<file path="src/rtl/stream_check_pkg.sv">
// Shared types and constants for the stream checking sink and its ready throttle.
package stream_check_pkg;

  typedef enum logic [1:0] {
    READY_ALWAYS = 2'd0,
    READY_NEVER  = 2'd1,
    READY_LFSR   = 2'd2,
    READY_DUTY   = 2'd3
  } ready_mode_e;

  typedef enum logic [1:0] {
    IDLE = 2'd0,
    RUN  = 2'd1,
    DONE = 2'd2
  } state_e;

  localparam logic [15:0] LFSR_POLY         = 16'hB400;
  localparam logic [15:0] LFSR_DEFAULT_SEED = 16'hACE1;

  // One step of the right-shifting Galois LFSR.
  function automatic logic [15:0] lfsr_step(input logic [15:0] s);
    return {1'b0, s[15:1]} ^ (s[0] ? LFSR_POLY : 16'h0000);
  endfunction

endpackage

</file>
<file path="src/rtl/stream_check_sink_ready_throttle.sv">
// Backpressure pattern generator: produces the next value of the sink's registered ready.
module ready_throttle
  import stream_check_pkg::*;
(
  input  logic        i_clock,
  input  logic        i_reset,
  input  logic        i_enable,
  input  logic        i_load,
  input  ready_mode_e i_mode,
  input  logic [7:0]  i_on,
  input  logic [7:0]  i_off,
  input  logic [15:0] i_seed,
  output logic        o_ready_next
);

  logic [15:0] lfsr_q, lfsr_d, lfsr_cur;
  logic [8:0]  duty_q, duty_d, duty_cur, period;
  logic [7:0]  on_eff;
  logic        duty_ready;

  // A load presents the freshly seeded state so the start edge already uses the new pattern.
  always_comb begin
    // NOTE: every combinational output gets a default first so no latch is inferred.
    lfsr_d     = lfsr_q;
    duty_d     = duty_q;
    on_eff     = (i_on == 8'd0) ? 8'd1 : i_on;
    period     = {1'b0, on_eff} + {1'b0, i_off};
    lfsr_cur   = i_load ? ((i_seed == 16'h0000) ? LFSR_DEFAULT_SEED : i_seed) : lfsr_q;
    duty_cur   = i_load ? 9'd0 : duty_q;
    duty_ready = (i_off == 8'd0) || (duty_cur < {1'b0, on_eff});

    if (i_load || i_enable) begin
      lfsr_d = lfsr_step(lfsr_cur);
      duty_d = (duty_cur + 9'd1 >= period) ? 9'd0 : duty_cur + 9'd1;
    end

    case (i_mode)
      READY_ALWAYS: o_ready_next = 1'b1;
      READY_NEVER:  o_ready_next = 1'b0;
      READY_LFSR:   o_ready_next = lfsr_cur[0];
      READY_DUTY:   o_ready_next = duty_ready;
      default:      o_ready_next = 1'b0;
    endcase
  end

  // NOTE: sequential state uses non-blocking assignments only.
  always_ff @(posedge i_clock or negedge i_reset) begin
    if (!i_reset) begin
      lfsr_q <= LFSR_DEFAULT_SEED;
      duty_q <= 9'd0;
    end else begin
      lfsr_q <= lfsr_d;
      duty_q <= duty_d;
    end
  end

endmodule

</file>
<file path="src/rtl/stream_check_sink.sv">
// Valid/ready stream consumer that throttles ready, checks an arithmetic data sequence,
// counts beats and mismatches, and flags upstream handshake violations.
module stream_check_sink
  import stream_check_pkg::*;
#(
  parameter int WIDTH     = 16,
  parameter int CNT_WIDTH = 32
) (
  input  logic                 i_clock,
  input  logic                 i_reset,
  input  logic [WIDTH-1:0]     i_in_data,
  input  logic                 i_in_valid,
  output logic                 o_in_ready,
  input  logic                 i_start,
  input  logic [WIDTH-1:0]     i_start_value,
  input  logic [WIDTH-1:0]     i_increment,
  input  logic [CNT_WIDTH-1:0] i_expected_count,
  input  logic [1:0]           i_ready_mode,
  input  logic [7:0]           i_ready_on,
  input  logic [7:0]           i_ready_off,
  input  logic [15:0]          i_lfsr_seed,
  output logic [CNT_WIDTH-1:0] o_beat_count,
  output logic [CNT_WIDTH-1:0] o_err_count,
  output logic                 o_first_err_valid,
  output logic [WIDTH-1:0]     o_first_err_data,
  output logic [WIDTH-1:0]     o_first_err_expected,
  output logic                 o_protocol_err,
  output logic                 o_done,
  output logic                 o_pass
);

  state_e               state_q, state_d;
  logic                 ready_q, ready_d;
  logic [WIDTH-1:0]     expected_q, expected_d;
  logic [CNT_WIDTH-1:0] beat_q, beat_d, err_q, err_d;
  logic                 ferr_valid_q, ferr_valid_d;
  logic [WIDTH-1:0]     ferr_data_q, ferr_data_d, ferr_exp_q, ferr_exp_d;
  logic                 proto_q, proto_d;
  logic                 stall_q, stall_d;
  logic [WIDTH-1:0]     stall_data_q, stall_data_d;
  logic                 thr_ready, accept, final_beat;

  ready_throttle u_throttle (
    .i_clock      (i_clock),
    .i_reset      (i_reset),
    .i_enable     ((state_q == RUN) && !i_start),
    .i_load       (i_start),
    .i_mode       (ready_mode_e'(i_ready_mode)),
    .i_on         (i_ready_on),
    .i_off        (i_ready_off),
    .i_seed       (i_lfsr_seed),
    .o_ready_next (thr_ready)
  );

  always_comb begin
    state_d      = state_q;
    ready_d      = 1'b0;
    expected_d   = expected_q;
    beat_d       = beat_q;
    err_d        = err_q;
    ferr_valid_d = ferr_valid_q;
    ferr_data_d  = ferr_data_q;
    ferr_exp_d   = ferr_exp_q;
    proto_d      = proto_q;
    stall_d      = 1'b0;
    stall_data_d = stall_data_q;

    accept     = (state_q == RUN) && ready_q && i_in_valid && !i_start;
    final_beat = accept && (i_expected_count != '0) &&
                 (beat_q == i_expected_count - CNT_WIDTH'(1));

    if (i_start) begin
      state_d      = RUN;
      ready_d      = thr_ready;
      expected_d   = i_start_value;
      beat_d       = '0;
      err_d        = '0;
      ferr_valid_d = 1'b0;
      ferr_data_d  = '0;
      ferr_exp_d   = '0;
      proto_d      = 1'b0;
    end else if (state_q == RUN) begin
      // Drop ready on the edge that takes the final beat so nothing extra slips in.
      ready_d = final_beat ? 1'b0 : thr_ready;
      if (stall_q && (!i_in_valid || (i_in_data != stall_data_q))) proto_d = 1'b1;
      stall_d      = i_in_valid && !ready_q;
      stall_data_d = i_in_data;

      if (accept) begin
        if (i_in_data != expected_q) begin
          if (err_q != '1) err_d = err_q + CNT_WIDTH'(1);
          if (!ferr_valid_q) begin
            ferr_valid_d = 1'b1;
            ferr_data_d  = i_in_data;
            ferr_exp_d   = expected_q;
          end
        end
        expected_d = expected_q + i_increment;
        if (beat_q != '1) beat_d = beat_q + CNT_WIDTH'(1);
        if (final_beat) state_d = DONE;
      end
    end
  end

  always_ff @(posedge i_clock or negedge i_reset) begin
    if (!i_reset) begin
      state_q      <= IDLE;
      ready_q      <= 1'b0;
      expected_q   <= '0;
      beat_q       <= '0;
      err_q        <= '0;
      ferr_valid_q <= 1'b0;
      ferr_data_q  <= '0;
      ferr_exp_q   <= '0;
      proto_q      <= 1'b0;
      stall_q      <= 1'b0;
      stall_data_q <= '0;
    end else begin
      state_q      <= state_d;
      ready_q      <= ready_d;
      expected_q   <= expected_d;
      beat_q       <= beat_d;
      err_q        <= err_d;
      ferr_valid_q <= ferr_valid_d;
      ferr_data_q  <= ferr_data_d;
      ferr_exp_q   <= ferr_exp_d;
      proto_q      <= proto_d;
      stall_q      <= stall_d;
      stall_data_q <= stall_data_d;
    end
  end

  assign o_in_ready           = ready_q;
  assign o_beat_count         = beat_q;
  assign o_err_count          = err_q;
  assign o_first_err_valid    = ferr_valid_q;
  assign o_first_err_data     = ferr_data_q;
  assign o_first_err_expected = ferr_exp_q;
  assign o_protocol_err       = proto_q;
  assign o_done               = (state_q == DONE);
  assign o_pass               = (state_q == DONE) && !ferr_valid_q && !proto_q &&
                                (beat_q == i_expected_count);

endmodule

</file>
<file path="config.mk">
export PLATFORM = asap7
export DESIGN_NAME = stream_check_sink
export DESIGN_NICKNAME = d
export VERILOG_FILES = /design/src/rtl/stream_check_pkg.sv /design/src/rtl/stream_check_sink_ready_throttle.sv /design/src/rtl/stream_check_sink.sv
export SDC_FILE = /design/constraint.sdc
export NUM_CORES = 1
export LEC_CHECK = 0
export ABC_AREA = 1
export BUFFER_PORTS_ARGS = -buffer_cell BUFx2_ASAP7_75t_R
export CORE_MARGIN = 3
export CORE_UTILIZATION = 35
export CORNER = TC
export CTS_BUF_LIST = BUFx4_ASAP7_75t_R BUFx8_ASAP7_75t_R
export CTS_CLUSTER_SIZE = 28
export DETAILED_ROUTE_END_ITERATION = 10
export GPL_TIMING_DRIVEN = 0
export HOLD_SLACK_MARGIN = 10.0
export PLACE_DENSITY_LB_ADDON = 0.3
export SKIP_LAST_GASP = 1
export SLEW_MARGIN = 10
export SYNTH_ARGS = -nofsm -noshare
export SYNTH_HDL_FRONTEND = slang
export SYNTH_SLANG_ARGS = --single-unit
</file>
<file path="constraint.sdc">
# times in ps, capacitances in fF
create_clock -name i_clock -period 835 [get_ports i_clock]
set_clock_uncertainty 10 [all_clocks]
set_input_delay 125.25 -clock i_clock [delete_from_list [all_inputs] [get_ports i_clock]]
set_output_delay 125.25 -clock i_clock [all_outputs]
set_load 2 [all_outputs]
</file>
<file path="asap7_excerpts/config.mk">
# Some lines of asap7/config.mk
# A value set with ?= is a default, which the design's own settings replace.
export DONT_USE_CELLS          = *x1p*_ASAP7* *xp*_ASAP7*
export DONT_USE_CELLS          += SDF* ICG*
export IO_PLACER_H             ?= M4
export IO_PLACER_V             ?= M5
export PLACE_DENSITY ?= 0.60
export MIN_ROUTING_LAYER       ?= M2
export MIN_CLK_ROUTING_LAYER   ?= M4
export MAX_ROUTING_LAYER       ?= M7
</file>
<file path="asap7_excerpts/tech.lef">
# Some lines of asap7/lef/asap7_tech_1x_201209.lef
LAYER M2
  TYPE ROUTING ;
  DIRECTION HORIZONTAL ;
  WIDTH 0.018 ;
  PITCH 0.045 0.036 ;
END M2
LAYER M3
  TYPE ROUTING ;
  DIRECTION VERTICAL ;
  PITCH 0.036 ;
  WIDTH 0.018 ;
END M3
LAYER M4
  TYPE ROUTING ;
  DIRECTION HORIZONTAL ;
  PITCH 0.048 ;
  WIDTH 0.024 ;
END M4
LAYER M5
  TYPE ROUTING ;
  DIRECTION VERTICAL ;
  PITCH 0.048 ;
  WIDTH 0.024 ;
END M5
LAYER M6
  TYPE ROUTING ;
  DIRECTION HORIZONTAL ;
  PITCH 0.064 ;
  WIDTH 0.032 ;
END M6
LAYER M7
  TYPE ROUTING ;
  DIRECTION VERTICAL ;
  PITCH 0.064 ;
  WIDTH 0.032 ;
  TYPE ROUTING ;
  DIRECTION VERTICAL ;
END M7
# Some lines of asap7/lef/asap7sc7p5t_28_R_1x_220121a.lef
SITE asap7sc7p5t
  CLASS CORE ;
  SIZE 0.054 BY 0.270 ;
END asap7sc7p5t
</file>
<file path="asap7_excerpts/setRC.tcl">
# Some lines of asap7/setRC.tcl
# Resistance in kohm and capacitance in fF, per um of wire. Final timing uses extracted values instead.
set_layer_rc -layer M2 -resistance 4.62311E-02 -capacitance 1.84542E-01
set_layer_rc -layer M3 -resistance 3.63251E-02 -capacitance 1.53955E-01
set_layer_rc -layer M4 -resistance 2.03083E-02 -capacitance 1.89434E-01
set_layer_rc -layer M5 -resistance 1.93005E-02 -capacitance 1.71593E-01
set_layer_rc -layer M6 -resistance 1.18619E-02 -capacitance 1.76146E-01
set_layer_rc -layer M7 -resistance 1.25311E-02 -capacitance 1.47030E-01
set_wire_rc -signal -resistance 3.23151E-02 -capacitance 1.73323E-01
set_wire_rc -clock -resistance 5.13971E-02 -capacitance 1.44549E-01
</file>
<file path="asap7_excerpts/cells.lib">
/* Parts of the Liberty data used for synthesis and timing (excerpt, values as in the source).
   Cells: for some kinds of gate, the type with the most total area after synthesis of the first
   run. Some cells of the worst setup path after synthesis of the first run are included. Delay
   tables are given for some arcs of that path, cut to the rows and columns near its slews and
   loads. Where several tables fit an arc's edges, the slowest sets its delay; tables that set no
   delay on this path are left out. Units and nominal conditions, the same in each file, are given
   once. Everything else is left out. */
/* asap7/lib/NLDM/asap7sc7p5t_AO_RVT_TT_nldm_211120.lib.gz */
library (asap7sc7p5t_AO_RVT_TT_nldm_211120) {
  delay_model : table_lookup;
  capacitive_load_unit (1,ff);
  leakage_power_unit : "1pW";
  time_unit : "1ps";
  voltage_unit : "1V";
  input_threshold_pct_fall : 50;
  input_threshold_pct_rise : 50;
  nom_temperature : 25;
  nom_voltage : 0.7;
  output_threshold_pct_fall : 50;
  output_threshold_pct_rise : 50;
  slew_lower_threshold_pct_fall : 10;
  slew_lower_threshold_pct_rise : 10;
  slew_upper_threshold_pct_fall : 90;
  slew_upper_threshold_pct_rise : 90;
  operating_conditions (PVT_0P7V_25C) {
    process : 1;
    temperature : 25;
    voltage : 0.7;
  }
  lu_table_template (delay_template_7x7_x1) {
    variable_1 : input_net_transition;
    variable_2 : total_output_net_capacitance;
  }
  cell (AO21x1_ASAP7_75t_R) {
    area : 0.08748;
    leakage_power () {
      value : 121.333;
    }
    pin (Y) {
      direction : output;
      function : "(A1 * A2) + (B)";
    }
    pin (A1) {
      direction : input;
      capacitance : 0.556025;
      rise_capacitance : 0.556025;
      fall_capacitance : 0.547479;
    }
    pin (A2) {
      direction : input;
      capacitance : 0.57002;
      rise_capacitance : 0.57002;
      fall_capacitance : 0.56961;
    }
    pin (B) {
      direction : input;
      capacitance : 0.570737;
      rise_capacitance : 0.56451;
      fall_capacitance : 0.570737;
    }
  }
  cell (AOI22x1_ASAP7_75t_R) {
    area : 0.1458;
    pin (Y) {
      direction : output;
      function : "(!A1 * !B1) + (!A1 * !B2) + (!A2 * !B1) + (!A2 * !B2)";
      timing () {
        related_pin : "A1";
        timing_sense : negative_unate;
        timing_type : combinational;
        when : "(A2 * !B1 * B2)";
        cell_fall (delay_template_7x7_x1) {
          index_1 ("20, 40");
          index_2 ("0.72, 1.44, 2.88");
          values ( \
            "10.8789, 13.3839, 17.9041", \
            "13.5818, 16.5979, 21.8765" \
          );
        }
      }
    }
    pin (A1) {
      direction : input;
      capacitance : 1.07125;
      rise_capacitance : 1.07125;
      fall_capacitance : 1.05369;
    }
    pin (A2) {
      direction : input;
      capacitance : 1.20547;
      rise_capacitance : 1.20541;
      fall_capacitance : 1.20547;
    }
    pin (B1) {
      direction : input;
      capacitance : 0.977455;
      rise_capacitance : 0.977455;
      fall_capacitance : 0.976512;
    }
    pin (B2) {
      direction : input;
      capacitance : 1.12135;
      rise_capacitance : 1.10734;
      fall_capacitance : 1.12135;
    }
  }
}
/* asap7/lib/NLDM/asap7sc7p5t_INVBUF_RVT_TT_nldm_220122.lib.gz */
library (asap7sc7p5t_INVBUF_RVT_TT_nldm_211120) {
  lu_table_template (delay_template_7x7_x1) {
    variable_1 : input_net_transition;
    variable_2 : total_output_net_capacitance;
  }
  cell (INVx1_ASAP7_75t_R) {
    area : 0.04374;
    pin (Y) {
      direction : output;
      function : "!A";
      timing () {
        related_pin : "A";
        timing_sense : negative_unate;
        timing_type : combinational;
        cell_fall (delay_template_7x7_x1) {
          index_1 ("10, 20, 40, 80, 160");
          index_2 ("0.72, 1.44, 2.88");
          values ( \
            "7.71302, 10.1596, 14.8368", \
            "10.1061, 13.3743, 18.4017", \
            "13.269, 17.8226, 24.5832", \
            "17.3575, 23.7179, 33.1966", \
            "22.5185, 31.2389, 44.3655" \
          );
        }
      }
    }
    pin (A) {
      direction : input;
      capacitance : 0.619928;
      rise_capacitance : 0.619928;
      fall_capacitance : 0.619647;
    }
  }
}
/* asap7/lib/NLDM/asap7sc7p5t_OA_RVT_TT_nldm_211120.lib.gz */
library (asap7sc7p5t_OA_RVT_TT_nldm_211120) {
  lu_table_template (delay_template_7x7_x1) {
    variable_1 : input_net_transition;
    variable_2 : total_output_net_capacitance;
  }
  cell (OA22x2_ASAP7_75t_R) {
    area : 0.1458;
    pin (Y) {
      direction : output;
      function : "(A1 * B1) + (A1 * B2) + (A2 * B1) + (A2 * B2)";
      timing () {
        related_pin : "A1";
        timing_sense : positive_unate;
        timing_type : combinational;
        when : "(!A2 * B1 * !B2)";
        cell_fall (delay_template_7x7_x1) {
          index_1 ("5, 10, 20");
          index_2 ("1.44, 2.88");
          values ( \
            "24.8423, 28.495", \
            "26.0751, 29.7235", \
            "28.5873, 32.2289" \
          );
        }
      }
    }
    pin (A1) {
      direction : input;
      capacitance : 0.547235;
      rise_capacitance : 0.540577;
      fall_capacitance : 0.547235;
    }
    pin (A2) {
      direction : input;
      capacitance : 0.585863;
      rise_capacitance : 0.585863;
      fall_capacitance : 0.585277;
    }
    pin (B1) {
      direction : input;
      capacitance : 0.500152;
      rise_capacitance : 0.500072;
      fall_capacitance : 0.500152;
    }
    pin (B2) {
      direction : input;
      capacitance : 0.554659;
      rise_capacitance : 0.554659;
      fall_capacitance : 0.547861;
    }
  }
}
/* asap7/lib/NLDM/asap7sc7p5t_SEQ_RVT_TT_nldm_220123.lib */
library (asap7sc7p5t_SEQ_RVT_TT_nldm_220123) {
  cell (DFFASRHQNx1_ASAP7_75t_R) {
    area : 0.37908;
    leakage_power () {
      value : 288.555;
    }
    pin (QN) {
      direction : output;
      function : "IQN";
    }
    pin (CLK) {
      direction : input;
      capacitance : 0.462899;
      rise_capacitance : 0.462899;
      fall_capacitance : 0.461096;
    }
    pin (D) {
      direction : input;
      capacitance : 0.561679;
      rise_capacitance : 0.561679;
      fall_capacitance : 0.558755;
    }
    pin (RESETN) {
      direction : input;
      capacitance : 0.73979;
      rise_capacitance : 0.73979;
      fall_capacitance : 0.737324;
    }
    pin (SETN) {
      direction : input;
      capacitance : 1.07945;
      rise_capacitance : 1.07724;
      fall_capacitance : 1.07945;
    }
    ff (IQN,IQNN) {
      clear : "!SETN";
      clocked_on : "CLK";
      next_state : "!D";
      preset : "!RESETN";
    }
  }
}
/* asap7/lib/NLDM/asap7sc7p5t_SIMPLE_RVT_TT_nldm_211120.lib.gz */
library (asap7sc7p5t_SIMPLE_RVT_TT_nldm_211120) {
  lu_table_template (delay_template_7x7_x1) {
    variable_1 : input_net_transition;
    variable_2 : total_output_net_capacitance;
  }
  cell (AND3x1_ASAP7_75t_R) {
    area : 0.08748;
    pin (Y) {
      direction : output;
      function : "(A * B * C)";
      timing () {
        related_pin : "C";
        timing_sense : positive_unate;
        timing_type : combinational;
        cell_fall (delay_template_7x7_x1) {
          index_1 ("10, 20");
          index_2 ("0.72, 1.44");
          values ( \
            "17.0598, 19.7513", \
            "20.4921, 23.1757" \
          );
        }
      }
    }
    pin (A) {
      direction : input;
      capacitance : 0.589755;
      rise_capacitance : 0.589102;
      fall_capacitance : 0.589755;
    }
    pin (B) {
      direction : input;
      capacitance : 0.553015;
      rise_capacitance : 0.553015;
      fall_capacitance : 0.541101;
    }
    pin (C) {
      direction : input;
      capacitance : 0.55229;
      rise_capacitance : 0.55229;
      fall_capacitance : 0.539277;
    }
  }
  cell (FAx1_ASAP7_75t_R) {
    area : 0.20412;
    pin (CON) {
      direction : output;
      function : "(!A * !B) + (!A * !CI) + (!B * !CI)";
      timing () {
        related_pin : "CI";
        timing_sense : negative_unate;
        timing_type : combinational;
        when : "(!A * B)";
        cell_rise (delay_template_7x7_x1) {
          index_1 ("5, 10, 20, 40, 80");
          index_2 ("0.72, 1.44, 2.88, 5.76");
          values ( \
            "18.5292, 24.3588, 35.7799, 58.4032", \
            "20.0723, 25.8776, 37.3081, 60.1437", \
            "23.0903, 28.9828, 40.3977, 63.193", \
            "29.4827, 35.5839, 47.0042, 69.6555", \
            "38.4409, 46.6601, 60.2238, 83.0802" \
          );
        }
      }
    }
    pin (SN) {
      direction : output;
      function : "(A * B * !CI) + (A * !B * CI) + (!A * B * CI) + (!A * !B * !CI)";
    }
    pin (A) {
      direction : input;
      capacitance : 1.82696;
      rise_capacitance : 1.82329;
      fall_capacitance : 1.82696;
    }
    pin (B) {
      direction : input;
      capacitance : 1.99671;
      rise_capacitance : 1.99586;
      fall_capacitance : 1.99671;
    }
    pin (CI) {
      direction : input;
      capacitance : 1.49446;
      rise_capacitance : 1.4923;
      fall_capacitance : 1.49446;
    }
  }
  cell (NOR2x1_ASAP7_75t_R) {
    area : 0.08748;
    leakage_power () {
      value : 82.0628;
    }
    pin (Y) {
      direction : output;
      function : "(!A * !B)";
      timing () {
        related_pin : "B";
        timing_sense : negative_unate;
        timing_type : combinational;
        cell_fall (delay_template_7x7_x1) {
          index_1 ("10, 20, 40, 80");
          index_2 ("1.44, 2.88");
          values ( \
            "11.5417, 16.4448", \
            "14.8341, 19.867", \
            "19.5744, 26.2043", \
            "25.9605, 35.1044" \
          );
        }
      }
    }
    pin (A) {
      direction : input;
      capacitance : 1.00136;
      rise_capacitance : 0.963743;
      fall_capacitance : 1.00136;
    }
    pin (B) {
      direction : input;
      capacitance : 1.01718;
      rise_capacitance : 1.01718;
      fall_capacitance : 1.01471;
    }
  }
  cell (XNOR2x2_ASAP7_75t_R) {
    area : 0.16038;
    pin (Y) {
      direction : output;
      function : "(A * B) + (!A * !B)";
      timing () {
        related_pin : "B";
        timing_sense : positive_unate;
        timing_type : combinational;
        when : "A";
        cell_fall (delay_template_7x7_x1) {
          index_1 ("10, 20");
          index_2 ("1.44, 2.88, 5.76");
          values ( \
            "27.3931, 31.0147, 36.94", \
            "29.8218, 33.4497, 39.3716" \
          );
        }
      }
    }
    pin (A) {
      direction : input;
      capacitance : 0.972655;
      rise_capacitance : 0.968393;
      fall_capacitance : 0.972655;
    }
    pin (B) {
      direction : input;
      capacitance : 0.940348;
      rise_capacitance : 0.940348;
      fall_capacitance : 0.83577;
    }
  }
  cell (XOR2x2_ASAP7_75t_R) {
    area : 0.16038;
    leakage_power () {
      value : 239.295;
    }
    pin (Y) {
      direction : output;
      function : "(A * !B) + (!A * B)";
    }
    pin (A) {
      direction : input;
      capacitance : 0.920837;
      rise_capacitance : 0.839147;
      fall_capacitance : 0.920837;
    }
    pin (B) {
      direction : input;
      capacitance : 0.972031;
      rise_capacitance : 0.972031;
      fall_capacitance : 0.964337;
    }
  }
}
</file>
Yosys cells after proc, flatten, opt, wreduce, memory -nomap -nowiden
Cells that the tools add are included.
- register bits: 159
- bits of input ports: 118
- output and inout bits: 101
- word-level logic and storage cells: 119
- $add $sub $neg: 6
- magnitude comparators: 2
- equal/unequal tests: 12
- mux-type cells: 45
- bitwise logic cells: 2
- reduce and logical (&&, ||, !) cells: 39
- operator list (kind ; count):
    2-to-1 mux 32 bit ; 9
    2-to-1 mux 16 bit ; 16
    adder 32 x 1 -> 32 bit (second input constant) ; 2
    == test 32 bit ; 2
    != test 32 bit (second input constant) ; 2
    != test 16 bit ; 2
    nonzero test 32 bit ; 1
    subtractor 32 x 1 -> 32 bit (second input constant) ; 1
    2-to-1 mux 9 bit ; 2
    adder 16 bit ; 1
    logical NOT 16 bit ; 1
    logical NOT 8 bit ; 2
    XOR 15 x 16 -> 16 bit ; 1
    nonzero test 2 bit ; 7
    2-to-1 mux 1 bit ; 12
    logical AND 1 bit ; 11
    adder 8 x 8 -> 9 bit ; 1
    adder 9 x 1 -> 9 bit (second input constant) ; 1
    >= comparator 9 bit ; 1
    less-than comparator 9 x 8 -> 1 bit ; 1
    AND reduction 3 bit ; 3
    2-to-1 mux 2 bit ; 4
    2-to-1 mux 8 bit ; 1
    AND reduction 4 bit ; 2
    9 further kinds ; 20

Logic depth before layout (Yosys ltp)
Gate-level depths: netlist of the first run.
- depth after elaboration: 10
- mapped depth: 17
- gate-level depth less buffers: 17

Cells and area by module
From an unflattened synthesis of the first run, not the netlist that was laid out.
- cell total of the unflattened synthesis: 1482
- area, all modules: 191.071 µm²
- by module, submodules not included (module ; instances ; cells an instance ; area each (µm²) ; seq. area each (µm²)):
    stream_check_sink ; 1 ; 1156 ; 151.136 ; 50.797
    ready_throttle ; 1 ; 326 ; 39.935 ; 9.477

Worst setup path after synthesis of the first run
Ideal clock, no wire load.
- path type: input -> register
- start: input i_increment[0]
- end: register expected_q[13]
- library setup time: 26.4 ps
- arrival: 443.7 ps
- data required time: 798.6 ps
- path slack: 354.9 ps
- stages: 16
- buffers on the path: 0
- path through: AND2x2 > FAx1 > INVx1 > AOI22x1 > AOI22x1 > FAx1 > INVx1 > AND3x1 > NOR2x1 > NOR2x1 > OA22x2 > AOI21x1 > INVx1 > AO21x1 > XNOR2x2 > OAI21x1
- longest elaborated chain between the ends: 4
- ends and longest elaborated chain (item ; RTL line ; source):
    from (decl) ; stream_check_sink.sv:16 ; input logic [WIDTH-1:0] i_increment,
    adder 16 bit ; stream_check_sink.sv:98 ; expected_d = expected_q + i_increment;
    2-to-1 mux 16 bit ; stream_check_sink.sv:89 ; if (accept) begin
    2-to-1 mux 16 bit ; stream_check_sink.sv:82 ; end else if (state_q == RUN) begin
    2-to-1 mux 16 bit ; stream_check_sink.sv:72 ; if (i_start) begin
    to (signal assigned) ; stream_check_sink.sv:121 ; expected_q <= expected_d;
    to (decl) ; stream_check_sink.sv:34 ; logic [WIDTH-1:0] expected_q, expected_d;
No other way between the ends. The select of a mux whose other input is x is not followed.
A chain may end at the register's enable or synchronous reset.

Worst setup path in the final report of the first run
- start: register beat_q[5], in the netlist o_beat_count[5]
- end: output o_pass
- longest elaborated chain between the ends: 2
- ends and longest elaborated chain (item ; RTL line ; source):
    from (decl) ; stream_check_sink.sv:35 ; logic [CNT_WIDTH-1:0] beat_q, beat_d, err_q, err_d;
    from (signal assigned) ; stream_check_sink.sv:122 ; beat_q <= beat_d;
    == test 32 bit ; stream_check_sink.sv:142 ; (beat_q == i_expected_count);
    logical AND 1 bit ; stream_check_sink.sv:141 ; assign o_pass = (state_q == DONE) && !ferr_valid_q && !proto_q &&
    to (decl) ; stream_check_sink.sv:29 ; output logic o_pass
No other way between the ends.

Cells and area after synthesis of the first run, for the excerpt's cell types
- cells by type (library cell ; count ; area (µm²)):
    DFFASRHQNx1 ; 159 ; 60.274
    NOR2x1 ; 149 ; 13.035
    XOR2x2 ; 80 ; 12.830
    AO21x1 ; 123 ; 10.760
    INVx1 ; 207 ; 9.054
    XNOR2x2 ; 43 ; 6.896
    AND3x1 ; 77 ; 6.736
    AOI22x1 ; 7 ; 1.021
    FAx1 ; 4 ; 0.816
    OA22x2 ; 2 ; 0.292
    types not in the excerpt (35) ; 526 ; 57.066
    total ; 1377 ; 178.780

Cell delays on the worst setup path before layout of the first run
Ideal clock, no wire load.
- path type: input -> register
- input arrival: 125.3 ps
- arcs (library cell ; arc ; transitions ; slew at the input (ps) ; load (fF) ; cell delay (ps)):
    AND2x2 ; A->Y ; fall->fall ; 0.0 ; 1.49 ; 18.4
    FAx1 ; CI->CON ; fall->rise ; 10.2 ; 2.68 ; 35.8
    INVx1 ; A->Y ; rise->fall ; 66.2 ; 0.98 ; 18.0
    AOI22x1 ; B1->Y ; fall->rise ; 20.6 ; 1.07 ; 18.2
    AOI22x1 ; A1->Y ; rise->fall ; 22.8 ; 2.04 ; 15.8
    FAx1 ; CI->CON ; fall->rise ; 26.2 ; 0.62 ; 24.2
    INVx1 ; A->Y ; rise->fall ; 35.8 ; 1.50 ; 17.2
    AND3x1 ; C->Y ; fall->fall ; 18.8 ; 1.01 ; 21.2
    NOR2x1 ; B->Y ; fall->rise ; 10.3 ; 2.01 ; 15.0
    NOR2x1 ; B->Y ; rise->fall ; 22.0 ; 1.56 ; 15.7
    OA22x2 ; A1->Y ; fall->fall ; 18.2 ; 1.88 ; 29.3
    AOI21x1 ; A2->Y ; fall->rise ; 13.6 ; 2.51 ; 19.6
    INVx1 ; A->Y ; rise->fall ; 29.1 ; 0.55 ; 10.6
    AO21x1 ; A1->Y ; fall->fall ; 11.1 ; 0.84 ; 22.0
    XNOR2x2 ; B->Y ; fall->fall ; 10.7 ; 0.95 ; 26.3
    OAI21x1 ; A2->Y ; fall->rise ; 10.4 ; 0.56 ; 11.2
- arrival: 443.7 ps
- data required time: 798.6 ps
- path slack: 354.9 ps

==> results.yml, run 1 <==
status:
  outcome: "complete, no violations"
flow_run:
  max_cap_violations: 0
cts:
  cts.repair_timing.setup_buffer_count: 0
  clkLatencyLatePin_ps: 71
  post_cts.resized_instances: 0
  ctsHoldBuffers: 0
  tritoncts_clock_tree: "done"
  cts.path.max_buffers: 2
  library_cell_used_as_clock_root_buffer: "BUFx8_ASAP7_75t_R"
  clk_pin_slew_worst_paths_ps: 20
  htree_num_levels: 4
  cts_buffers: 17
  numClockSinks: 159
grt:
  grt_pass1_vias: 12400
  globalRoute.busiestLayer: "M2"
  grt_overflow: 0
  gr-usage-m4_pct: 4.05
  global_route.usage.total_pct: 7.50
  grt_first_pass_wirelength_microns: 7530
  gr-usage-m2_pct: 15.4
  grt.m3_usage_pct: 13.7
  largest_net_degree_at_the_start_of_global_routing: 55
sta:
  worst-slew-pin-transition_ps: 102
  max_clock_freq_mhz: 2060
  rsz_0062_raised_after_global_routing: "false"
  post-route-period-util_pct: 58.2
  relSlewSlack_pct: 68.0
  report.final.setup_viol: 0
  finalSetupTns_ps: 0
  finalHoldViolCount: 0
  period_minus_slack_ps: 486
  finalMaxSlewViolations: 0
  worst_hold_slack_ps: 46.7
synth:
  post_synth.cell_area_avg_sq_um: 0.130
  synth-warning-count: 1
  synth_flop_cell: "DFFASRHQNx1_ASAP7_75t_R"
  synth_cells: 1377
  synth_area_sq_um: 179
  synth-seq-cells: 159
  sequential_cell_area_fraction_in_the_yosys_report_pct: 33.7
  synth.lib_cells_used.distinct: 45
  async_reset_ff_share_pct: 100
critical_path:
  required_ps: 700
  critical_path_class: "flop to primary output"
  critical_path.cell_chain: "XNOR2x2, OR4x1, OR4x1, NOR2x1, AND4x1, BUFx2"
  timing_startpoint_of_the_critical_path: "o_beat_count[5]$_DFFE_PN0P_"
  timing.critical_path.slowest_cell_delay_ps: 83
  setup.worst_path.start_class: "flop"
  cp-end-kind: "primary output"
  crit_path_max_fanout: 5
  worst_ep_arrival_time_ps: 351
  cp_slowest_cell: "DFFASRHQNx1_ASAP7_75t_R"
  regToRegStartpoint: "expected_q[0]$_DFFE_PN0P_"
  path_common_cell: "OR4x1_ASAP7_75t_R"
placed_design:
  io_buffers: 217
  placed_cells_incl_taps: 1919
  routability_congestion_estimate: 0.592
  hpwl_microns: 4240
floorplan:
  coreArea_sq_um: 500
  num_rows: 82
  initial_core_util_pct: 35.8
  design.die.area_sq_um: 818
  die_h_microns: 28.6
  io-pin-count: 219
  die_x_microns: 28.6
drt:
  residual_drc: 0
  first_pass_iters: 4
  final_antenna_net_count: 0
  post_drt_wl_per_cell_microns: 2.62
  vias: 13500
  routed_wl_microns: 5120
  avgViaCountPerCell: 6.93
  initialDrtViolationCount: 211
min_path:
  min_path_type: "input port to async pin"
power_and_ir_drop:
  ir_worst_vdd_v: 0.00137
  static-leakage-power_nw: 152
  powerDensity_mw_per_mm2: 2690
  report.power.total_mw: 0.573
layout:
  num-nets-final: 1896
  multi_input_area_sq_um: 105
  synthToLayoutAreaGrowth_pct: 19.0
  final_layout_size_suffix_gt1_share_pct: 30.5
  layout.area.seq_sq_um: 60.3
  finalNonFillerCells: 1951
  num_antenna_cells: 0
  num-fill-cells: 2566
registers in the layout, summed over array words and instances, names as in the netlist:
register	count
o_beat_count	32
o_first_err_data	16
o_in_ready	1
expected_q	16
state_q	2
o_protocol_err	1
u_throttle.lfsr_q	16
stall_data_q	16
o_first_err_valid	1
u_throttle.duty_q	9
o_err_count	32
o_first_err_expected	16
stall_q	1
through the flow:
stage               instance area [sq um]  setup slack (ps)  util, %
floorplan                             186               355        -
global placement                      206               264     41.3
detailed placement                    208               305     41.5
CTS                                   213               343     42.6
global route                          213               332     42.6
finish                                213               349     42.6
cell type report:
cell class,count,area share (%)
Inverter,215,4.51
Buffer,45,1.89
Timing Repair Buffer,220,8.02
Tie cell,159,3.27
Clock buffer,19,1.53
Multi-Input combinational cell,957,49.3
Tap cell,164,2.25
Sequential cell,159,28.3
Clock inverter,13,0.898
logic make-up after synthesis:
logic type,share of synthesized area (%)
fa+ha+maj,0.750
xor+xnor,11.0
simple gates,27.8
flops,33.7
compound gates,19.1
buf+inv,7.62
other cells,0.0245
placed cells by master, fill, tap and decap left out, types with 13 or more instances in the layout:
cell,netlist,final
AND2x2_ASAP7_75t_R,47,47
AND3x1_ASAP7_75t_R,77,77
AO21x1_ASAP7_75t_R,123,123
AO221x1_ASAP7_75t_R,13,13
AO22x1_ASAP7_75t_R,22,22
AOI21x1_ASAP7_75t_R,45,45
BUFx2_ASAP7_75t_R,34,250
BUFx8_ASAP7_75t_R,0,18
DFFASRHQNx1_ASAP7_75t_R,159,159
INVx1_ASAP7_75t_R,207,207
NAND2x1_ASAP7_75t_R,123,123
NAND2x2_ASAP7_75t_R,15,15
NAND3x1_ASAP7_75t_R,13,13
NOR2x1_ASAP7_75t_R,149,149
NOR3x1_ASAP7_75t_R,13,13
OA21x2_ASAP7_75t_R,23,23
OAI21x1_ASAP7_75t_R,70,70
OR3x1_ASAP7_75t_R,14,14
OR4x1_ASAP7_75t_R,21,21
TIEHIx1_ASAP7_75t_R,1,159
XNOR2x2_ASAP7_75t_R,43,43
XOR2x2_ASAP7_75t_R,80,80
synth_stat cells, types with 13 or more instances:
master                   count  area, sq um
AOI21x1_ASAP7_75t_R         45         5.25
NAND3x1_ASAP7_75t_R         13         2.08
NAND2x1_ASAP7_75t_R        123         10.8
AO221x1_ASAP7_75t_R         13         1.90
OAI21x1_ASAP7_75t_R         70         8.16
NAND2x2_ASAP7_75t_R         15         2.19
OR4x1_ASAP7_75t_R           21         2.14
AO21x1_ASAP7_75t_R         123         10.8
OR3x1_ASAP7_75t_R           14         1.22
XNOR2x2_ASAP7_75t_R         43         6.90
AND3x1_ASAP7_75t_R          77         6.74
BUFx2_ASAP7_75t_R           34         2.48
XOR2x2_ASAP7_75t_R          80         12.8
OA21x2_ASAP7_75t_R          23         2.35
DFFASRHQNx1_ASAP7_75t_R    159         60.3
NOR2x1_ASAP7_75t_R         149         13.0
NOR3x1_ASAP7_75t_R          13         2.08
AO22x1_ASAP7_75t_R          22         2.89
AND2x2_ASAP7_75t_R          47         4.11
INVx1_ASAP7_75t_R          207         9.05
metal layers:
layer  vias up  routed length [microns]  part of all wire, %
M7           -                        0                    0
M6           0                        1                0.020
M5          12                      420                  8.2
M4         198                      597                   12
M3         701                     2260                   44
M2        7516                     1840                   36
M1        5092                        -                    -
critical path, delay by kind of cell, from the launching register on:
family	cells	cell delay (ps)
XOR/XNOR	1	53
buffers and inverters	1	24
flip-flops	1	83
AND/OR/NAND/NOR	4	118
path summary, 6_finish.rpt:
| path | endpoint | slack (ps) | depth (start not counted) |
|---|---|---|---|
| worst max-delay path | o_pass | 349 | 6 |
| worst min-delay path | o_first_err_data[6]$_DFFE_PN0P_ | 47 | 1 |
| worst max register to register | expected_q[13]$_DFFE_PN0P_ | 362 | 17 |
| worst min register to register | o_err_count[19]$_DFFE_PN0P_ | 50 | 1 |
| max in group asynchronous | o_err_count[5]$_DFFE_PN0P_ | 624 | 3 |
| min in group i_clock | o_err_count[19]$_DFFE_PN0P_ | 50 | 1 |
power by group:
group | internal (mW) | switching [mW] | total (mW)
combinational | 0.0934 | 0.110 | 0.203
sequential | 0.175 | 0.0127 | 0.187
clock | 0.0839 | 0.0982 | 0.182
total | 0.352 | 0.221 | 0.573
No activity file was read; power rests on OpenSTA's default activity.
==> run 2: changes to the inputs <==
clock period = 400 ps   (was 835 ps; I/O delays follow)
==> results.yml, run 2 (synthesis results as in run 1) <==
critical_path:
  regToRegStartpoint: "expected_q[0]$_DFFE_PN0P_"
  critical_path.cell_chain: "INVx1, AND2x2, FAx1, INVx1, AOI22x1, AOI22x1, FAx1, INVx1, AND3x1, NOR2x1, NOR2x1, OA22x2, AOI21x1, INVx1, AO21x1, XNOR2x2, OAI21x1"
  worst-r2r-cell-count: 17
  crit_path_max_fanout: 3
  critPathTopFamily: "compound AO/OA/AOI/OAI gates"
  timing.critical_path.slowest_cell_delay_ps: 64
  required_ps: 443
  worst_ep_arrival_time_ps: 498
  cp_slowest_cell: "DFFASRHQNx1_ASAP7_75t_R"
  cp_num_cells: 17
  setup.worst_path.start_class: "flop"
  cp-end-kind: "flop"
  path_common_cell: "INVx1_ASAP7_75t_R"
  critical_path.reg2reg.endpoint: "expected_q[13]$_DFFE_PN0P_"
  critical_path_class: "flop to flop"
  setup_slack_on_the_worst_flop_to_flop_path_ps: -55
  cp_num_buf_inv: 4
grt:
  global_route.usage.total_pct: 7.75
  grt_overflow: 0
  grt_pass1_vias: 13000
  largest_net_degree_at_the_start_of_global_routing: 56
  grt_first_pass_wirelength_microns: 7790
cts:
  numClockSinks: 159
  library_cell_used_as_clock_root_buffer: "BUFx8_ASAP7_75t_R"
  tritoncts_clock_tree: "done"
  cts.path.max_buffers: 2
  clk_pin_slew_worst_paths_ps: 20
  htree_num_levels: 4
  clkLatencyLatePin_ps: 72
  cts_buffers: 17
floorplan:
  design.die.area_sq_um: 818
  coreArea_sq_um: 500
  io-pin-count: 219
  num_rows: 82
  die_h_microns: 28.6
  die_x_microns: 28.6
  initial_core_util_pct: 35.8
min_path:
  min_path_type: "input port to flop"
  worst_hold_path.endpoint: "o_in_ready$_DFF_PN0_"
  worst_hold_path.num_cells: 4
  min_from: "i_ready_mode[1]"
power_and_ir_drop:
  powerDensity_mw_per_mm2: 5580
  power.share.clock_pct: 31.3
  ir_worst_vdd_v: 0.00251
  p_int_mw: 0.756
  share_comb_of_total_power_pct: 37.2
  static-leakage-power_nw: 167
  power.sequential.fraction_pct: 31.5
  switching_power_mw: 0.483
  netSwitchingFraction_pct: 39.0
drt:
  routed_wl_microns: 5350
  vias: 14200
  route.m3.wl_microns: 2520
  wl_m2_microns: 1950
  final_antenna_net_count: 0
  residual_drc: 0
  first_pass_iters: 4
  initialDrtViolationCount: 238
  m4_wirelength_microns: 554
  post_drt_wl_per_cell_microns: 2.61
  avgViaCountPerCell: 6.91
sta:
  post-route-period-util_pct: 114
  period_minus_slack_ps: 455
  report.final.setup_viol: 5
  finalHoldViolCount: 0
  finalWorstSetupSlack_ps: -55.1
  finalMaxSlewViolations: 0
  max_clock_freq_mhz: 2200
  worst-slew-pin-transition_ps: 135
  rsz_0062_raised_after_global_routing: "true"
  relSlewSlack_pct: 57.9
  finalSetupTns_ps: -174
placed_design:
  io_buffers: 217
  placed_cells_incl_taps: 1918
  routability_congestion_estimate: 0.566
  hpwl_microns: 4250
status:
  violated_checks: "setup timing"
  outcome: "complete, but fails checks"
layout:
  synthToLayoutAreaGrowth_pct: 24.1
  final_layout_size_suffix_gt1_share_pct: 34.9
  num_antenna_cells: 0
  num-nets-final: 1996
  layout_commonest_cell: "BUFx2_ASAP7_75t_R"
  layout_common_cells: "276 x BUFx2_ASAP7_75t_R, 202 x INVx1_ASAP7_75t_R, 159 x DFFASRHQNx1_ASAP7_75t_R, 159 x TIEHIx1_ASAP7_75t_R, 145 x NOR2x1_ASAP7_75t_R"
  finalNonFillerCells: 2051
  num-fill-cells: 2584
flow_run:
  max_cap_violations: 0
[run 2: cell count changes in the layout (fill, tap and decap cells not counted), sizes merged]
| cell | before | now |
|---|---|---|
| BUF | 284 | 383 |
| INV | 225 | 226 |
[run 2: layout make-up]
cell class,count,area [sq um],area share (%)
buffer,44,4.29,1.93
clock buffer,18,3.08,1.39
clock inverter,14,2.14,0.966
inverter,215,9.70,4.37
multi-input combinational,957,105,47.4
sequential,159,60.3,27.2
tap,164,4.78,2.15
tie,159,6.95,3.13
timing repair buffer,321,25.5,11.5
[run 2: power groups by stage]
stage | clock network, mW | logic (mW) | registers, mW
finish | 0.388 | 0.461 | 0.390
global route | 0.411 | 0.485 | 0.392
CTS | 0.394 | 0.446 | 0.390
detailed placement | 0 | 0.429 | 0.400
global placement | 0 | 0.423 | 0.400
floorplan | 0 | 0.323 | 0.396
[run 2: worst min-delay path, delay by kind of cell]
kind | cells | cell delay, ps
and+or+nand+nor | 1 | 12
buffers and inverters | 1 | 15
AOI/OAI and AO/OA | 2 | 20
[run 2: worst max path at each step]
stage                                                   to  slack [ps]                       from
after floorplan                 expected_q[13]$_DFFE_PN0P_         -44  expected_q[0]$_DFFE_PN0P_
after global placement    u_throttle.lfsr_q[0]$_DFFE_PN1P_         -99                    i_reset
after detailed placement        expected_q[13]$_DFFE_PN0P_         -78  expected_q[0]$_DFFE_PN0P_
after CTS                       expected_q[13]$_DFFE_PN0P_         -54  expected_q[0]$_DFFE_PN0P_
after global routing            expected_q[13]$_DFFE_PN0P_         -73  expected_q[0]$_DFFE_PN0P_
final                           expected_q[13]$_DFFE_PN0P_         -55  expected_q[0]$_DFFE_PN0P_
[run 2: what timing repair did]
item	4_1_cts	5_1_grt
hold endpoints to repair	76	1
setup buffers	35	35
gates cloned	0	1
gates resized for setup	11	12
pin swaps	16	20
endpoints found under the setup margin	102	97
hold buffers	30	1
[run 2: routing by layer]
metal	GRT usage (%)	up-vias	part of all wire, %
M7	0	-	0
M3	15.1	724	47
M6	0	0	0.075
M1	-	5291	-
M5	3.20	10	6.1
M4	3.74	208	10
M2	15.9	7936	36
[run 2: metrics by stage]
step,hold slack (ps),setup WS (ps),total power [mW],utilization (%),cell area (sq um)
global placement,49.6,-99.4,0.823,41.3,207
floorplan,23.3,-44.4,0.719,-,186
detailed placement,50.7,-77.6,0.828,41.5,208
global route,10.1,-72.5,1.29,44.4,222
finish,13.5,-55.1,1.24,44.4,222
CTS,10.0,-53.6,1.23,43.7,218
==> run 3: changes to the inputs <==
==> constraint.sdc (replaced) <==
# times in ps, capacitances in fF
create_clock -name i_clock -period 400 [get_ports i_clock]
set_clock_uncertainty 10 [all_clocks]
set_input_delay 80 -clock i_clock [delete_from_list [all_inputs] [get_ports i_clock]]
set_output_delay 80 -clock i_clock [all_outputs]
set_load 2 [all_outputs]
==> results.yml, run 3 (synthesis results as in run 1) <==
status:
  outcome: "complete, but fails checks"
  violated_checks: "setup timing"
layout:
  finalNonFillerCells: 2016
  final_layout_size_suffix_gt1_share_pct: 33.6
  final_design_area_no_fill_sq_um: 220
  layout_commonest_cell: "BUFx2_ASAP7_75t_R"
  num-fill-cells: 2600
  layout_common_cells: "248 x BUFx2_ASAP7_75t_R, 205 x INVx1_ASAP7_75t_R, 159 x DFFASRHQNx1_ASAP7_75t_R, 159 x TIEHIx1_ASAP7_75t_R, 145 x NOR2x1_ASAP7_75t_R"
  num-nets-final: 1962
  finished_core_util_pct: 44.1
  synthToLayoutAreaGrowth_pct: 23.2
  num_antenna_cells: 0
placed_design:
  placement_cell_area_sq_um: 208
  io_buffers: 217
  hpwl_microns: 4250
  placed_cells_incl_taps: 1919
  routability_congestion_estimate: 0.569
  placement.setup.worst_slack_ps: -94.3
cts:
  clkLatencyLatePin_ps: 71
  cts_buffers: 17
  clk_pin_slew_worst_paths_ps: 20
  tritoncts_clock_tree: "done"
  cts.path.max_buffers: 2
  htree_num_levels: 4
  library_cell_used_as_clock_root_buffer: "BUFx8_ASAP7_75t_R"
  numClockSinks: 159
critical_path:
  timing.critical_path.slowest_cell_delay_ps: 64
  cp-end-kind: "flop"
  critical_path.cell_chain: "INVx1, AND2x2, FAx1, INVx1, AOI22x1, AOI22x1, FAx1, INVx1, AND3x1, NOR2x1, NOR2x1, OA22x2, AOI21x1, INVx1, AO21x1, XNOR2x2, OAI21x1"
  required_ps: 441
  path_common_cell: "INVx1_ASAP7_75t_R"
  crit_path_max_fanout: 3
  worst_ep_arrival_time_ps: 488
  cp_num_buf_inv: 4
  setup.worst_path.start_class: "flop"
  critical_path_class: "flop to flop"
  setup_slack_on_the_worst_flop_to_flop_path_ps: -47
  cp_slowest_cell: "DFFASRHQNx1_ASAP7_75t_R"
  critPathTopFamily: "compound AO/OA/AOI/OAI gates"
sta:
  worst_hold_slack_ps: 19.4
  rsz_0062_raised_after_global_routing: "true"
  post-route-period-util_pct: 112
  finalWorstSetupSlack_ps: -46.7
  finalMaxSlewViolations: 0
  relSlewSlack_pct: 63.7
  report.final.setup_viol: 5
  finalSetupTns_ps: -166
  worst-slew-pin-transition_ps: 116
  max_clock_freq_mhz: 2240
  finalHoldViolCount: 0
  period_minus_slack_ps: 447
floorplan:
  initial_core_util_pct: 35.8
  num_rows: 82
  die_h_microns: 28.6
  design.die.area_sq_um: 818
  io-pin-count: 219
  die_x_microns: 28.6
  coreArea_sq_um: 500
flow_run:
  max_cap_violations: 0
drt:
  first_pass_iters: 4
  vias: 14100
  initialDrtViolationCount: 281
  avgViaCountPerCell: 6.98
  final_antenna_net_count: 0
  routed_wl_microns: 5270
  post_drt_wl_per_cell_microns: 2.61
  residual_drc: 0
power_and_ir_drop:
  static-leakage-power_nw: 164
  share_comb_of_total_power_pct: 36.9
  p_int_mw: 0.745
  powerDensity_mw_per_mm2: 5560
  ir_worst_vdd_v: 0.00267
  netSwitchingFraction_pct: 39.1
  report.power.total_mw: 1.22
  power.sequential.fraction_pct: 31.9
  power.share.clock_pct: 31.2
  switching_power_mw: 0.478
grt:
  grt_overflow: 0
  global_route.usage.total_pct: 7.65
  grt_first_pass_wirelength_microns: 7680
  largest_net_degree_at_the_start_of_global_routing: 53
  grt_pass1_vias: 12700
min_path:
  min_path_type: "input port to flop"
run 3: changes by cell type in the layout (fill, tap and decap cells not counted), sizes merged:
cell	delta
INV	-2
BUF	-35
CKINVDC	+2
run 3: cell type report:
| type | instances | area [sq um] | area share (%) |
|---|---|---|---|
| Tap cell | 164 | 4.78 | 2.17 |
| Multi-Input combinational cell | 957 | 105 | 47.9 |
| Clock inverter | 14 | 2.60 | 1.18 |
| Timing Repair Buffer | 286 | 23.2 | 10.5 |
| Clock buffer | 17 | 2.97 | 1.35 |
| Sequential cell | 159 | 60.3 | 27.4 |
| Buffer | 45 | 4.33 | 1.97 |
| Inverter | 215 | 9.64 | 4.38 |
| Tie cell | 159 | 6.95 | 3.16 |
run 3: metal layers:
layer / up-vias / track usage (%) / wire length (microns)
M6: 0 / 0 / 3
M5: 8 / 3.56 / 375
M2: 7871 / 15.9 / 1930
M4: 212 / 3.77 / 555
M1: 5222 / - / -
M7: - / 0 / 0
M3: 764 / 14.4 / 2410
run 3: tightest hold or removal path: stages:
cell                 delay (ps)
BUFx2_ASAP7_75t_R            16
AOI22x1_ASAP7_75t_R          11
OAI21x1_ASAP7_75t_R           8
run 3: repair_timing:
action | CTS | global route
setup endpoints to repair | 111 | 85
pin swaps | 18 | 13
setup buffers | 33 | 28
cloned | 0 | 2
hold buffers | 3 | 0
resized for setup | 10 | 11
endpoints found under the hold margin | 17 | 0
run 3: worst paths after layout:
check | startpoint | endpoint | depth (start not counted)
max | expected_q[0]$_DFFE_PN0P_ | expected_q[13]$_DFFE_PN0P_ | 17
max in group asynchronous | i_reset | o_first_err_data[7]$_DFFE_PN0P_ | 5
min reg2reg | o_err_count[19]$_DFFE_PN0P_ | o_err_count[19]$_DFFE_PN0P_ | 1
min | i_start_value[13] | expected_q[13]$_DFFE_PN0P_ | 3
min in group asynchronous | i_reset | o_err_count[17]$_DFFE_PN0P_ | 3
max reg2reg | expected_q[0]$_DFFE_PN0P_ | expected_q[13]$_DFFE_PN0P_ | 17
run 3: power by group through the flow:
| stage | registers, mW | clock network [mW] | logic [mW] |
|---|---|---|---|
| global placement | 0.400 | 0 | 0.423 |
| detailed placement | 0.400 | 0 | 0.430 |
| finish | 0.390 | 0.382 | 0.452 |
| global route | 0.392 | 0.405 | 0.476 |
| CTS | 0.390 | 0.390 | 0.443 |
| floorplan | 0.396 | 0 | 0.323 |
